===== src/rtl/xform_pkg.sv =====
// ---------------------------------------------------------------------------
// xform_pkg
// Shared definitions for the serial bit-transform engine.
//   xform_mode_e : transform select encoding (the 2-bit mode field)
//   state_e      : control FSM state encoding (IDLE -> RUN -> DONE)
// Optional feature macro used across the slice: XFORM_PARITY_EN
// ---------------------------------------------------------------------------
package xform_pkg;

  typedef enum logic [1:0] {
    XF_BIN2GRAY = 2'd0,  // w[i] = x[i] ^ x[i+1], LSB-first
    XF_GRAY2BIN = 2'd1,  // w[i] = x[i] ^ w[i+1], MSB-first
    XF_REVERSE  = 2'd2,  // w[i] = x[WIDTH-1-i], LSB-first
    XF_NEGATE   = 2'd3   // two's-complement negate, LSB-first ripple carry
  } xform_mode_e;

  typedef enum logic [1:0] {
    S_IDLE = 2'd0,
    S_RUN  = 2'd1,
    S_DONE = 2'd2
  } state_e;

endpackage : xform_pkg


===== src/rtl/serial_bit_xform_if.sv =====
// ---------------------------------------------------------------------------
// serial_bit_xform_if
// Request/result bundle for serial_bit_xform.
//   start  : request strobe (requester -> engine)
//   mode   : transform select, sampled with start
//   x      : WIDTH-bit operand, sampled with start
//   busy   : high while the engine is evaluating bits
//   done   : one-cycle pulse when y is updated
//   y      : WIDTH-bit result register
//   parity : XOR-reduce of y, only when XFORM_PARITY_EN is defined
// Modports: master = requester side, slave = engine side.
// ---------------------------------------------------------------------------
interface serial_bit_xform_if #(
  parameter int WIDTH = 8
);

  logic             start;
  logic [1:0]       mode;
  logic [WIDTH-1:0] x;
  logic             busy;
  logic             done;
  logic [WIDTH-1:0] y;
`ifdef XFORM_PARITY_EN
  logic             parity;

  modport master (output start, mode, x, input busy, done, y, parity);
  modport slave  (input start, mode, x, output busy, done, y, parity);
`else
  modport master (output start, mode, x, input busy, done, y);
  modport slave  (input start, mode, x, output busy, done, y);
`endif

endinterface : serial_bit_xform_if


===== src/rtl/xform_bit_slice.sv =====
// ---------------------------------------------------------------------------
// xform_bit_slice
// Combinational one-bit step of the selected transform.
//   mode      : transform select
//   x_bit     : operand bit x[i]
//   x_nb      : neighbour operand bit (x[i+1] for Gray encode, x[WIDTH-1-i]
//               for reverse)
//   w_prev    : previously produced result bit w[i+1] (Gray decode)
//   carry_in  : negate ripple carry into bit i
//   w_bit     : result bit w[i]
//   carry_out : negate ripple carry out of bit i
// ---------------------------------------------------------------------------
module xform_bit_slice
  import xform_pkg::*;
(
  input  xform_mode_e mode,
  input  logic        x_bit,
  input  logic        x_nb,
  input  logic        w_prev,
  input  logic        carry_in,
  output logic        w_bit,
  output logic        carry_out
);

  // NOTE: every output gets a default before the case so no path leaves a
  // value unassigned; otherwise synthesis infers a latch.
  always_comb begin
    w_bit     = 1'b0;
    carry_out = carry_in;
    case (mode)
      XF_BIN2GRAY: w_bit = x_bit ^ x_nb;
      XF_GRAY2BIN: w_bit = x_bit ^ w_prev;
      XF_REVERSE:  w_bit = x_nb;
      XF_NEGATE: begin
        // Invert-and-add-one, one bit at a time.
        w_bit     = ~x_bit ^ carry_in;
        carry_out = ~x_bit & carry_in;
      end
      default: w_bit = 1'b0;
    endcase
  end

endmodule : xform_bit_slice


===== src/rtl/serial_bit_xform.sv =====
// ---------------------------------------------------------------------------
// serial_bit_xform
// Bit-serial transform engine: latches a WIDTH-bit operand on start and
// produces one result bit per clock (Gray encode, Gray decode, bit reverse
// or negate). Result appears in y with a one-cycle done pulse WIDTH+1
// cycles after start is sampled.
//   clk  : system clock, rising edge
//   rst  : synchronous active-high reset
//   bus  : serial_bit_xform_if slave (start/mode/x in, busy/done/y out)
// Optional: XFORM_PARITY_EN adds bus.parity = ^y, updated together with y.
// ---------------------------------------------------------------------------
module serial_bit_xform
  import xform_pkg::*;
#(
  parameter int WIDTH = 8,
  parameter int CNT_W = $clog2(WIDTH + 1)
) (
  input  logic              clk,
  input  logic              rst,
  serial_bit_xform_if.slave bus
);

  localparam logic [CNT_W-1:0] LAST = CNT_W'(WIDTH - 1);

  state_e           state_q, state_d;
  xform_mode_e      mode_q;
  logic [WIDTH-1:0] opnd_q;
  logic [WIDTH-1:0] w_q;
  logic [WIDTH-1:0] y_q;
  logic [CNT_W-1:0] cnt_q;
  logic             carry_q;
  logic             busy_q;
  logic             done_q;

  logic             load;
  logic             last_bit;
  logic [CNT_W-1:0] idx;
  logic [CNT_W-1:0] idx_up;
  logic [CNT_W-1:0] idx_nb;
  logic [WIDTH:0]   x_ext;
  logic [WIDTH:0]   w_ext;
  logic [WIDTH-1:0] w_next;
  logic             x_nb;
  logic             w_bit;
  logic             carry_next;

  // -------------------------------------------------------------------------
  // Control FSM: next state
  // -------------------------------------------------------------------------
  always_comb begin
    state_d  = state_q;
    load     = 1'b0;
    last_bit = (state_q == S_RUN) && (cnt_q == LAST);
    case (state_q)
      S_IDLE: begin
        if (bus.start) begin
          load    = 1'b1;
          state_d = S_RUN;
        end
      end
      S_RUN: begin
        // start is deliberately ignored here; no request queueing.
        if (cnt_q == LAST) state_d = S_DONE;
      end
      S_DONE: begin
        if (bus.start) begin
          load    = 1'b1;
          state_d = S_RUN;
        end else begin
          state_d = S_IDLE;
        end
      end
      default: state_d = S_IDLE;
    endcase
  end

  // -------------------------------------------------------------------------
  // Bit index and neighbour selection
  // -------------------------------------------------------------------------
  // The operand and working registers are extended with a zero MSB so the
  // "bit above the top" reads as 0 for Gray encode/decode, and so every
  // index fits the counter width exactly.
  always_comb begin
    x_ext  = {1'b0, opnd_q};
    w_ext  = {1'b0, w_q};
    // Gray decode needs the higher result bit first, so it walks MSB-first.
    idx    = (mode_q == XF_GRAY2BIN) ? (LAST - cnt_q) : cnt_q;
    idx_up = idx + 1'b1;
    idx_nb = (mode_q == XF_REVERSE) ? (LAST - idx) : idx_up;
    x_nb   = x_ext[idx_nb];
  end

  xform_bit_slice u_slice (
    .mode      (mode_q),
    .x_bit     (x_ext[idx]),
    .x_nb      (x_nb),
    .w_prev    (w_ext[idx_up]),
    .carry_in  (carry_q),
    .w_bit     (w_bit),
    .carry_out (carry_next)
  );

  // Working register with the current bit merged in; y is loaded from this
  // on the last bit so it never exposes a partial result.
  always_comb begin
    w_next = w_q;
    for (int b = 0; b < WIDTH; b++) begin
      if (idx == CNT_W'(b)) w_next[b] = w_bit;
    end
  end

  // -------------------------------------------------------------------------
  // State and datapath registers
  // -------------------------------------------------------------------------
  // NOTE: sequential state uses non-blocking assignments so every register
  // samples pre-edge values regardless of statement order.
  always_ff @(posedge clk) begin
    if (rst) begin
      state_q <= S_IDLE;
      mode_q  <= XF_BIN2GRAY;
      opnd_q  <= '0;
      w_q     <= '0;
      y_q     <= '0;
      cnt_q   <= '0;
      carry_q <= 1'b1;
      busy_q  <= 1'b0;
      done_q  <= 1'b0;
    end else begin
      state_q <= state_d;
      busy_q  <= (state_d == S_RUN);
      done_q  <= (state_d == S_DONE);
      if (load) begin
        opnd_q  <= bus.x;
        mode_q  <= xform_mode_e'(bus.mode);
        cnt_q   <= '0;
        carry_q <= 1'b1;
        w_q     <= '0;
      end else if (state_q == S_RUN) begin
        w_q     <= w_next;
        carry_q <= carry_next;
        // Wrap on the last bit so the counter always stays a legal index.
        cnt_q   <= last_bit ? '0 : cnt_q + 1'b1;
      end
      if (last_bit) y_q <= w_next;
    end
  end

  assign bus.busy = busy_q;
  assign bus.done = done_q;
  assign bus.y    = y_q;

`ifdef XFORM_PARITY_EN
  logic parity_q;

  always_ff @(posedge clk) begin
    if (rst) begin
      parity_q <= 1'b0;
    end else if (last_bit) begin
      parity_q <= ^w_next;
    end
  end

  assign bus.parity = parity_q;
`endif

endmodule : serial_bit_xform


===== src/flat_wrapper.sv =====
// flat-port wrapper written by rule: the top's interface ports become plain ports
module serial_bit_xform_flat import xform_pkg::*;
#(
  parameter int WIDTH = 8,
  parameter int CNT_W = $clog2(WIDTH + 1)
)
  (clk, rst, bus_start, bus_mode, bus_x, bus_busy, bus_done, bus_y);
  serial_bit_xform_if #(.WIDTH(WIDTH)) bus_i ();
  input  logic clk;
  input  logic rst;
  input wire logic [$bits(bus_i.start)-1:0] bus_start;
  input wire logic [$bits(bus_i.mode)-1:0] bus_mode;
  input wire logic [$bits(bus_i.x)-1:0] bus_x;
  output wire logic [$bits(bus_i.busy)-1:0] bus_busy;
  output wire logic [$bits(bus_i.done)-1:0] bus_done;
  output wire logic [$bits(bus_i.y)-1:0] bus_y;
  assign bus_i.start = bus_start;
  assign bus_i.mode = bus_mode;
  assign bus_i.x = bus_x;
  assign bus_busy = bus_i.busy;
  assign bus_done = bus_i.done;
  assign bus_y = bus_i.y;
  serial_bit_xform #(.WIDTH(WIDTH), .CNT_W(CNT_W)) u_core (.clk(clk), .rst(rst), .bus(bus_i));
endmodule

===== config.mk =====
export PLATFORM = ihp-sg13g2
export DESIGN_NAME = serial_bit_xform_flat
export DESIGN_NICKNAME = d
export VERILOG_FILES = /design/src/rtl/xform_pkg.sv /design/src/rtl/serial_bit_xform_if.sv /design/src/rtl/xform_bit_slice.sv /design/src/rtl/serial_bit_xform.sv /design/src/flat_wrapper.sv
export SDC_FILE = /design/constraint.sdc
export NUM_CORES = 1
export LEC_CHECK = 0
export BUFFER_PORTS_ARGS = -buffer_cell sg13g2_buf_2
export CAP_MARGIN = 10
export CORE_MARGIN = 30
export CORE_UTILIZATION = 55
export DETAILED_ROUTE_END_ITERATION = 10
export GPL_TIMING_DRIVEN = 0
export HOLD_SLACK_MARGIN = 0.1
export PLACE_DENSITY = 0.78
export SYNTH_ARGS = -nofsm -noshare
export SYNTH_HDL_FRONTEND = slang
export SYNTH_SLANG_ARGS = --single-unit

===== constraint.sdc =====
create_clock -name clk -period 1.8 [get_ports clk]
set_input_delay 0.36 -clock clk [delete_from_list [all_inputs] [get_ports clk]]
set_output_delay 0.36 -clock clk [all_outputs]
set_load 0.01 [all_outputs]

==> impl_metrics.tcl, run 1 <==
set metrics [dict create \
    status "complete, no violations" \
    critical_path_buf_inv_count 5 \
    synth_seq_cells 33 \
    cts_tree "done" \
    overflow 0 \
    antenna_found_initial 0 \
    setup_tns_ns 0 \
    nets 369 \
    critPathTopFamily "buffers and inverters" \
    min_period_ns 1.71 \
    fillerInstances 361 \
    clkSinkCount 33 \
    num_rows 22 \
    crit_chain "buf_4 -> buf_8 -> nor2b_1 -> mux2_2 -> a22oi_1 -> buf_1 -> and2_1 -> mux2_1 -> o21ai_1 -> nand4_1 -> buf_4 -> buf_4 -> o21ai_1" \
    ios 23 \
    yosys_warnings 1 \
    cts-root-buf "buf_4" \
    hold_depth 3 \
    maxCapViolCount 0 \
    vdd_drop_max_mv 2.93 \
    chipHeight_um 144 \
    leakage_nw 158 \
    port_buffers 22 \
    grtUsageTotal_pct 5.21 \
    min_from "bus_x[4]" \
    gp_congestion 0.495 \
    critPathRequiredTime_ns 1.89 \
    yosysUniqueCellTypes 32 \
    nWellTaps 0 \
    final_cell_mix "tiehi (33), nor2_1 (32), nand2_1 (30), dfrbpq_1 (30), a21oi_1 (29)" \
    final_core_util_pct 69.0 \
    setup.worst_path.start_class "flip-flop" \
    drtAntennaViolNets 0 \
    dp_hpwl_um 6120 \
    grt_max_degree 9 \
    drive_gt1_share_pct 17.2 \
    cp_slowest_stage_delay_ns 0.19 \
    power.density_mw_per_mm2 337 \
    timing.slew.headroom_pct 84.5 \
    path_clk_slew_ns 0.05 \
    critPathSlowestCell "dfrbpq_2" \
    postSynthAreaPerCell_um2 14.7 \
    firstDrtPassIters 4 \
    cpMostUsedCell "buf_4" \
    regToRegStartpoint "u_core.cnt_q[0]$_SDFFE_PP0P_" \
    tightest_slew_ns 0.388 \
    hold_path_class "in -> reg" \
    area_growth_pct 23.1 \
    routed_via_density 6.02 \
    finalPower_w 0.00162 \
    insertedDiodeCount 0 \
    drtIter0Drc 168 \
    core_mm2 0.00695 \
    cts_max_path_buffers 2 \
    drv_fanout 0 \
    drc 0 \
    hold_violations 0 \
    syn-cell-area_mm2 0.00389 \
    drt-total-wl_um 8200 \
    min_period_over_period_pct 95.1 \
    critPathCaptureType "flip-flop" \
    syn_inst 265 \
    crit_type "reg -> reg" \
    skew_ns 0.00791 \
    wl_per_cell_um 22.7 \
    reg2reg_slack_ns 0.09 \
    clock_latency_ns 0.23 \
    vias 2172 \
    seq_area_frac_synth_pct 41.6 \
    reg2regPathDepth 13 \
    die_w_um 144 \
    r2r_end "u_core.bus.y[7]$_SDFFE_PP0P_" \
    fmax_mhz 584 \
    die_area_mm2 0.0208 \
    final_max_slew_viol_count 0 \
    grt_pass1_vias 2070 \
    htree_levels 3 \
    cp_max_fo 8 \
    setup_violations 0 \
    mostFrequentLayoutCell "tiehi" \
    numCtsBuffers 9 \
    arrival_ns 1.80 \
    grt_pass1_wl_um 12700 \
    initial_core_util_pct 56.0 \
    holdPathEnd "u_core.opnd_q[4]$_SDFFE_PP0P_" \
]
[flip-flops by register name, summed over array words and instances (netlist names)]
register,cells
u_core.w_q,8
u_core.state_q,1
u_core.cnt_q,4
u_core.opnd_q,8
u_core.bus.done,1
u_core.mode_q,2
u_core.bus.y,8
u_core.carry_q,1
[cell families (layout without fill, tap and decap cells)]
logic type | Yosys count | count (layout) | synth area share [%]
other | 1 | 33 | 0.187
flip-flops | 33 | 33 | 41.6
AO/OA/AOI/OAI | 65 | 65 | 16.5
buffers and inverters | 21 | 85 | 5.41
multiplexers | 12 | 12 | 5.64
AND/OR/NAND/NOR | 126 | 126 | 28.1
XOR/XNOR | 7 | 7 | 2.61
[report_power, final]
part	switching (W)	internal (W)
sequential	0.0000123	0.00101
clock	0.000190	0.000195
combinational	0.000111	0.0000955
total	0.000314	0.00130
[cell type report]
type,count,area (µm²),share of cell area [%]
Inverter,4,21.8,0.455
Buffer,17,189,3.94
Multi-Input combinational cell,210,2060,43.0
Timing Repair Buffer,48,490,10.2
Tie cell,33,240,5.00
Sequential cell,33,1620,33.9
Clock buffer,9,131,2.73
Clock inverter,7,38.1,0.795
[worst max-delay path by stage]
stage,from,endpoint,slack (ns),cells after the start
global placement,u_core.mode_q[0]$_SDFFE_PP0P_,u_core.bus.y[7]$_SDFFE_PP0P_,0.18,10
global route,u_core.cnt_q[0]$_SDFFE_PP0P_,u_core.bus.y[7]$_SDFFE_PP0P_,-0.03,12
finish,u_core.cnt_q[0]$_SDFFE_PP0P_,u_core.bus.y[7]$_SDFFE_PP0P_,0.09,13
detailed placement,u_core.cnt_q[0]$_SDFFE_PP0P_,u_core.bus.y[7]$_SDFFE_PP0P_,-0.28,13
CTS,u_core.mode_q[1]$_SDFFE_PP0P_,u_core.bus.y[7]$_SDFFE_PP0P_,0.0005,12
floorplan,u_core.mode_q[0]$_SDFFE_PP0P_,u_core.bus.y[0]$_SDFFE_PP0P_,0.36,10
[synthesized netlist by cell type (all sizes together)]
cell type	instances	area share, %
buf	17	4.9
or3	1	0.33
nor3	8	1.9
xnor2	7	2.6
and2	7	1.6
o21ai	18	4.2
inv	4	0.56
dfrbpq	33	42
a221oi	2	0.75
nand2	31	5.9
nand2b	3	0.70
mux2	12	5.6
nor2	34	6.5
or4	1	0.37
or2	1	0.23
a21o	6	2.0
nand4	5	1.4
nand3	13	3.0
tiehi	1	0.19
a21oi	29	6.8
nor4	1	0.56
nor2b	15	3.6
a22oi	10	2.8
and4	1	0.37
nand3b	5	1.6
[per-layer routing]
| metal | vias up | wire length (µm) | GRT usage, % |
|---|---|---|---|
| Metal1 | 1103 | - | - |
| Metal2 | 962 | 3910 | 12.8 |
| Metal3 | 107 | 3740 | 8.40 |
| Metal4 | 0 | 549 | 0.191 |
| Metal5 | - | 0 | 0 |
[worst min-delay path, cell delays in order]
cell and delay, ns:
buf_2 0.06, nand2_1 0.03, a21oi_1 0.05
[through the flow]
step,setup WS [ns],hold slack [ns],cells,area [µm²]
after floorplan,0.359,0.289,297,4120
after global placement,0.185,0.298,319,4320
after detailed placement,-0.285,0.302,336,4450
after CTS,0.000471,0.291,353,4650
after global routing,-0.0341,0.289,361,4790
final,0.0880,0.300,361,4790
[repair_timing]
item,4_1_cts,5_1_grt
pin swaps,1,12
setup buffers,1,8
hold buffers,0,0
resized for setup,12,15
setup endpoints to repair,10,8
Note: power is estimated with default switching activity, not from simulation.
==> run 2: changes to the inputs <==
- clock period: 1.8 -> 2 ns (I/O delays scaled with it)
==> run 2 against run 1 <==
Effect of this change:
- critical path type unchanged
- critical path depth did not move
- sequential share of layout area rose by 1.1 points
- first-iteration DRC count rose by 17%
- largest cell class unchanged
- critical endpoint unchanged
- clock skew fell by 0.0011 ns
- global-route usage barely moved
==> impl_metrics.tcl, run 2 (synthesized netlist as in run 1, its figures left out) <==
set metrics [dict create \
    status "complete, no violations" \
    hold_violations 0 \
    fin_area_mm2 0.00463 \
    setup.worst_path.start_class "flip-flop" \
    mostFrequentLayoutCell "tiehi" \
    critPathCaptureType "flip-flop" \
    nWellTaps 0 \
    die_w_um 144 \
    min_period_ns 1.87 \
    num_rows 22 \
    min_period_over_period_pct 93.3 \
    power.density_mw_per_mm2 310 \
    clock_latency_ns 0.23 \
    port_buffers 22 \
    fmax_mhz 536 \
    final_cell_mix "tiehi (33), nor2_1 (32), dfrbpq_1 (32), nand2_1 (30), buf_2 (30)" \
    place_area_mm2 0.00445 \
    grtUsageTotal_pct 5.17 \
    reg2reg_slack_ns 0.13 \
    vias 2107 \
    drtIter0Drc 196 \
    tightest_slew_ns 0.361 \
    firstDrtPassIters 4 \
    nets 361 \
    cp_max_fo 8 \
    dp_hpwl_um 6120 \
    grt_pass1_vias 2069 \
    setup_violations 0 \
    clkSinkCount 33 \
    path_clk_slew_ns 0.04 \
    maxCapViolCount 0 \
    layout_setup_ws_ns 0.133 \
    chipHeight_um 144 \
    drtAntennaViolNets 0 \
    antenna_found_initial 0 \
    ios 23 \
    area_growth_pct 19.1 \
    final_max_slew_viol_count 0 \
    core_mm2 0.00695 \
    cts_max_path_buffers 2 \
    cp_slowest_stage_delay_ns 0.26 \
    critPathTopFamily "buffers and inverters" \
    grt_setup_unrepaired "no" \
    drive_gt1_share_pct 15.3 \
    wl_per_cell_um 22.4 \
    hold_path_class "reg -> reg" \
    reg2regPathDepth 13 \
    pre_cts_ws_ns -0.0845 \
    skew_ns 0.00678 \
    htree_levels 3 \
    grt_max_degree 9 \
    critPathRequiredTime_ns 2.09 \
    drc 0 \
    leakage_nw 163 \
    arrival_ns 1.96 \
    numCtsBuffers 9 \
    drt-total-wl_um 7910 \
    grt_pass1_wl_um 12700 \
    gp_congestion 0.495 \
    overflow 0 \
    critPathCapture "u_core.bus.y[7]$_SDFFE_PP0P_" \
    insertedDiodeCount 0 \
    crit_cells 13 \
    r2r_end "u_core.bus.y[7]$_SDFFE_PP0P_" \
    cts-root-buf "buf_4" \
    die_area_mm2 0.0208 \
    regToRegStartpoint "u_core.cnt_q[0]$_SDFFE_PP0P_" \
    vdd_drop_max_mv 3.18 \
    critPathSlowestCell "a221oi_1" \
    crit_chain "buf_4 -> buf_2 -> buf_4 -> buf_2 -> nand3_1 -> nand4_1 -> a221oi_1 -> nor4_2 -> o21ai_1 -> nand4_1 -> buf_4 -> buf_2 -> o21ai_1" \
    critical_path_buf_inv_count 6 \
    crit_type "reg -> reg" \
    drv_fanout 0 \
    timing.slew.headroom_pct 85.6 \
    initial_core_util_pct 56.0 \
    routed_via_density 5.97 \
    cts_tree "done" \
    startpoint "u_core.cnt_q[0]$_SDFFE_PP0P_" \
]
-- run 2: repair_timing --
item | CTS | global route
endpoints found under the setup margin | 8 | 8
pin swaps | 0 | 1
setup buffers | 0 | 1
gates resized for setup | 2 | 5
gates cloned | 0 | 0
hold buffers | 0 | 0
-- run 2: worst min-delay path, stage by stage, from the launching register on --
cell,delay [ns]
dfrbpq_1,0.18
nor2_1,0.06
nor3_1,0.04
-- run 2: stage by stage --
| stage | TNS (ns) | utilization [%] | power [W] | hold WS [ns] | instances |
|---|---|---|---|---|---|
| floorplan | 0 | - | 0.00104 | 0.289 | 297 |
| global placement | 0 | 62.2 | 0.00108 | 0.298 | 319 |
| detailed placement | -0.323 | 64.0 | 0.00109 | 0.302 | 336 |
| CTS | 0 | 66.5 | 0.00144 | 0.314 | 352 |
| global route | 0 | 66.7 | 0.00149 | 0.328 | 353 |
| finish | 0 | 66.7 | 0.00143 | 0.308 | 353 |
-- run 2: how the worst min path moves through the flow --
stage                                   from                       endpoint  depth (start not counted)
2_1_floorplan  u_core.opnd_q[0]$_SDFFE_PP0P_  u_core.opnd_q[0]$_SDFFE_PP0P_                          2
3_3_place_gp    u_core.bus.y[1]$_SDFFE_PP0P_   u_core.bus.y[1]$_SDFFE_PP0P_                          2
3_5_place_dp    u_core.bus.y[6]$_SDFFE_PP0P_   u_core.bus.y[6]$_SDFFE_PP0P_                          2
4_1_cts         u_core.bus.y[2]$_SDFFE_PP0P_   u_core.bus.y[2]$_SDFFE_PP0P_                          2
5_1_grt         u_core.bus.y[5]$_SDFFE_PP0P_   u_core.bus.y[5]$_SDFFE_PP0P_                          2
6_report        u_core.bus.y[6]$_SDFFE_PP0P_   u_core.bus.y[6]$_SDFFE_PP0P_                          2
-- run 2: layout make-up --
class / instances / area [µm²]
Tie cell: 33 / 240
Fill cell: 373 / 2310
Buffer: 17 / 189
Inverter: 4 / 21.8
Sequential cell: 33 / 1620
Clock buffer: 9 / 131
Timing Repair Buffer: 40 / 339
Clock inverter: 7 / 38.1
Multi-Input combinational cell: 210 / 2060
-- run 2: power by group --
| part | switching, W | internal, W |
|---|---|---|
| logic | 0.0000946 | 0.0000714 |
| registers | 0.0000116 | 0.000909 |
| clock network | 0.000172 | 0.000175 |
| total | 0.000278 | 0.00116 |
-- run 2: routing by layer --
metal	vias to the layer above	wire (µm)	track usage (%)
Metal5	-	19	0
Metal3	90	3630	8.38
Metal2	930	3760	12.6
Metal1	1084	-	-
Metal4	3	493	0.191
==> run 3: changes to the inputs <==
- ABC_AREA: default -> 1
==> run 3 against run 2 <==
Effect of this change:
- die area is 5.2% lower
- synthesized cell count is the same
- global-route usage hardly changed
- non-clock buffer count fell by 19
- power rose by 4.0%
- critical path depth is 3 higher
- hold slack better by 0.00066 ns
- final area fell by 9.0%
- clock power decreased by 3%
- clock skew is 0.0013 ns lower
==> impl_metrics.tcl, run 3 <==
set metrics [dict create \
    seq_power_share_pct 62.7 \
    htree_levels 3 \
    synth_area_leaders "dfrbpq_1 (46%), o21ai_1 (9.5%), a21oi_1 (8.4%)" \
    place_inst 328 \
    syn-cell-area_mm2 0.00355 \
    mostFrequentLayoutCell "inv_1" \
    grtUsageTotal_pct 5.18 \
    num_rows 21 \
    cts_max_path_buffers 2 \
    cts-root-buf "buf_4" \
    layout_setup_ws_ns 0.188 \
    timing.slew.headroom_pct 87.5 \
    synth_flop_cell "dfrbpq_1" \
    synth_comb_area_leader "simple AND/OR/NAND/NOR gates" \
    crit_type "reg -> reg" \
    arrival_ns 1.91 \
    tightest_slew_ns 0.313 \
    grt_setup_unrepaired "no" \
    clkSinkCount 33 \
    hold_path_class "reg -> reg" \
    drtAntennaViolNets 0 \
    wl_metal4_um 244 \
    antenna_found_initial 0 \
    leakage_nw 144 \
    drt-total-wl_um 7170 \
    die_w_um 140 \
    grt_pass1_vias 1896 \
    synth_seq_cells 33 \
    synth_top_cell_area_share_pct 45.6 \
    grt_max_degree 9 \
    synth-simple-area-share_pct 26.7 \
    wl_metal3_um 3250 \
    numCtsBuffers 9 \
    cp_max_fo 8 \
    overflow 0 \
    synth-xor-area-share_pct 1.23 \
    drc 0 \
    dp_hpwl_um 5710 \
    fmax_mhz 552 \
    min_period_ns 1.81 \
    setup_violations 0 \
    critPathCaptureType "flip-flop" \
    final_cell_mix "inv_1 (42), nand2_1 (37), o21ai_1 (37)" \
    critPathRequiredTime_ns 2.10 \
    routed_via_density 5.48 \
    vdd_drop_max_mv 4.13 \
    fillerInstances 360 \
    hold_depth 2 \
    final_max_slew_viol_count 0 \
    initial_core_util_pct 56.1 \
    grt_pass1_wl_um 11400 \
    core_mm2 0.00633 \
    maxCapViolCount 0 \
    syn_inst 265 \
    path_clk_slew_ns 0.04 \
    stdcell_count 344 \
    port_buffers 22 \
    seq_area_frac_synth_pct 45.6 \
    nWellTaps 0 \
    gp_congestion 0.475 \
    p_int_w 0.00117 \
    yosysUniqueCellTypes 25 \
    vias 1886 \
    combPwrFrac_pct 14.7 \
    drv_fanout 0 \
    pre_cts_ws_ns 0.222 \
    cts_setup_buffers 0 \
    setup.worst_path.start_class "flip-flop" \
    wirelength_metal2_um 3650 \
    synth_compound_area_share_pct 18.9 \
    hold_violations 0 \
    min_period_over_period_pct 90.6 \
    hold_buffers 0 \
    postCtsResizedCells 0 \
    drive_gt1_share_pct 14.2 \
    reg2regPathDepth 16 \
    cts_tree "done" \
    power.density_mw_per_mm2 354 \
    synth_top_cell_by_area "dfrbpq_1" \
    firstDrtPassIters 4 \
    insertedDiodeCount 0 \
    synthMuxAreaShare_pct 0 \
    area_growth_pct 18.8 \
    clock_power_share_pct 22.6 \
    yosys_warnings 1 \
    p_switching_w 0.000321 \
    status "complete, no violations" \
    chipHeight_um 140 \
    wl_per_cell_um 20.8 \
    ios 23 \
    clock_latency_ns 0.22 \
    postSynthAreaPerCell_um2 13.4 \
    setup_tns_ns 0 \
    fin_hold_ws_ns 0.308 \
    yosys-top-cells-count "nand2_1 (37), o21ai_1 (37), inv_1 (35)" \
    drtIter0Drc 74 \
    die_area_mm2 0.0197 \
    nets 352 \
    skew_ns 0.00545 \
    switching_share_pct 21.5 \
]
==> run 3: cell count changes in the layout (fill, tap and decap cells not counted), sizes merged, moves of 12 or more <==
cell	delta
nand2	+17
inv	+32
buf	-19
mux2	-12
nor2b	-14
o21ai	+19
==> run 3: power groups by stage <==
stage	clock (W)	combinational [W]	sequential [W]
2_1_floorplan	0	0.000157	0.000943
3_3_place_gp	0	0.000201	0.000946
3_5_place_dp	0	0.000215	0.000946
4_1_cts	0.000346	0.000216	0.000936
5_1_grt	0.000373	0.000246	0.000938
6_report	0.000337	0.000219	0.000937
==> run 3: cell families (layout without fill, tap and decap cells) <==
| logic type | Yosys count | in the layout |
|---|---|---|
| xor+xnor | 3 | 3 |
| other cells | 1 | 33 |
| compound gates | 73 | 73 |
| buf+inv | 43 | 90 |
| simple gates | 112 | 112 |
| flops | 33 | 33 |
==> run 3: stage by stage <==
step	instance area, µm²	power [W]	utilization [%]
after floorplan	3780	0.00110	-
after global placement	3980	0.00115	62.9
after detailed placement	4050	0.00116	64.0
after CTS	4210	0.00150	66.6
after global routing	4210	0.00156	66.6
final	4210	0.00149	66.6
==> run 3: worst paths after layout <==
check                                      from                             to  slack (ns)
setup / recovery   u_core.cnt_q[0]$_SDFFE_PP0P_   u_core.bus.y[1]$_SDFFE_PP0P_        0.19
hold / removal    u_core.opnd_q[2]$_SDFFE_PP0P_  u_core.opnd_q[2]$_SDFFE_PP0P_        0.31
setup reg to reg   u_core.cnt_q[0]$_SDFFE_PP0P_   u_core.bus.y[1]$_SDFFE_PP0P_        0.19
hold reg to reg   u_core.opnd_q[2]$_SDFFE_PP0P_  u_core.opnd_q[2]$_SDFFE_PP0P_        0.31
==> run 3: area by class of cell <==
class,count,area (µm²),share of cell area [%]
sequential,33,1620,38.4
timing repair buffer,31,265,6.28
clock buffer,9,131,3.10
tie,33,240,5.68
clock inverter,7,38.1,0.904
buffer,7,59.9,1.42
multi-input combinational,188,1660,39.5
inverter,36,201,4.78
==> run 3: metal layers <==
layer / GRT usage (%) / part of all wire, %
Metal5: 0 / 0.39
Metal4: 0.139 / 3.4
Metal3: 8.49 / 45
Metal2: 12.5 / 51
==> run 3: worst max-delay path, cell delays in order, from the launching register on <==
cell,delay (ns)
dfrbpq_1,0.27
nand3_1,0.18
nand2_2,0.11
buf_4,0.12
buf_1,0.17
nor2_1,0.07
o21ai_1,0.14
nand2_2,0.08
nand2_1,0.05
nand2_2,0.05
nand2_1,0.04
nand2_1,0.05
nand3_1,0.04
buf_2,0.12
nand3_1,0.09
nand2_1,0.07
a21oi_1,0.06
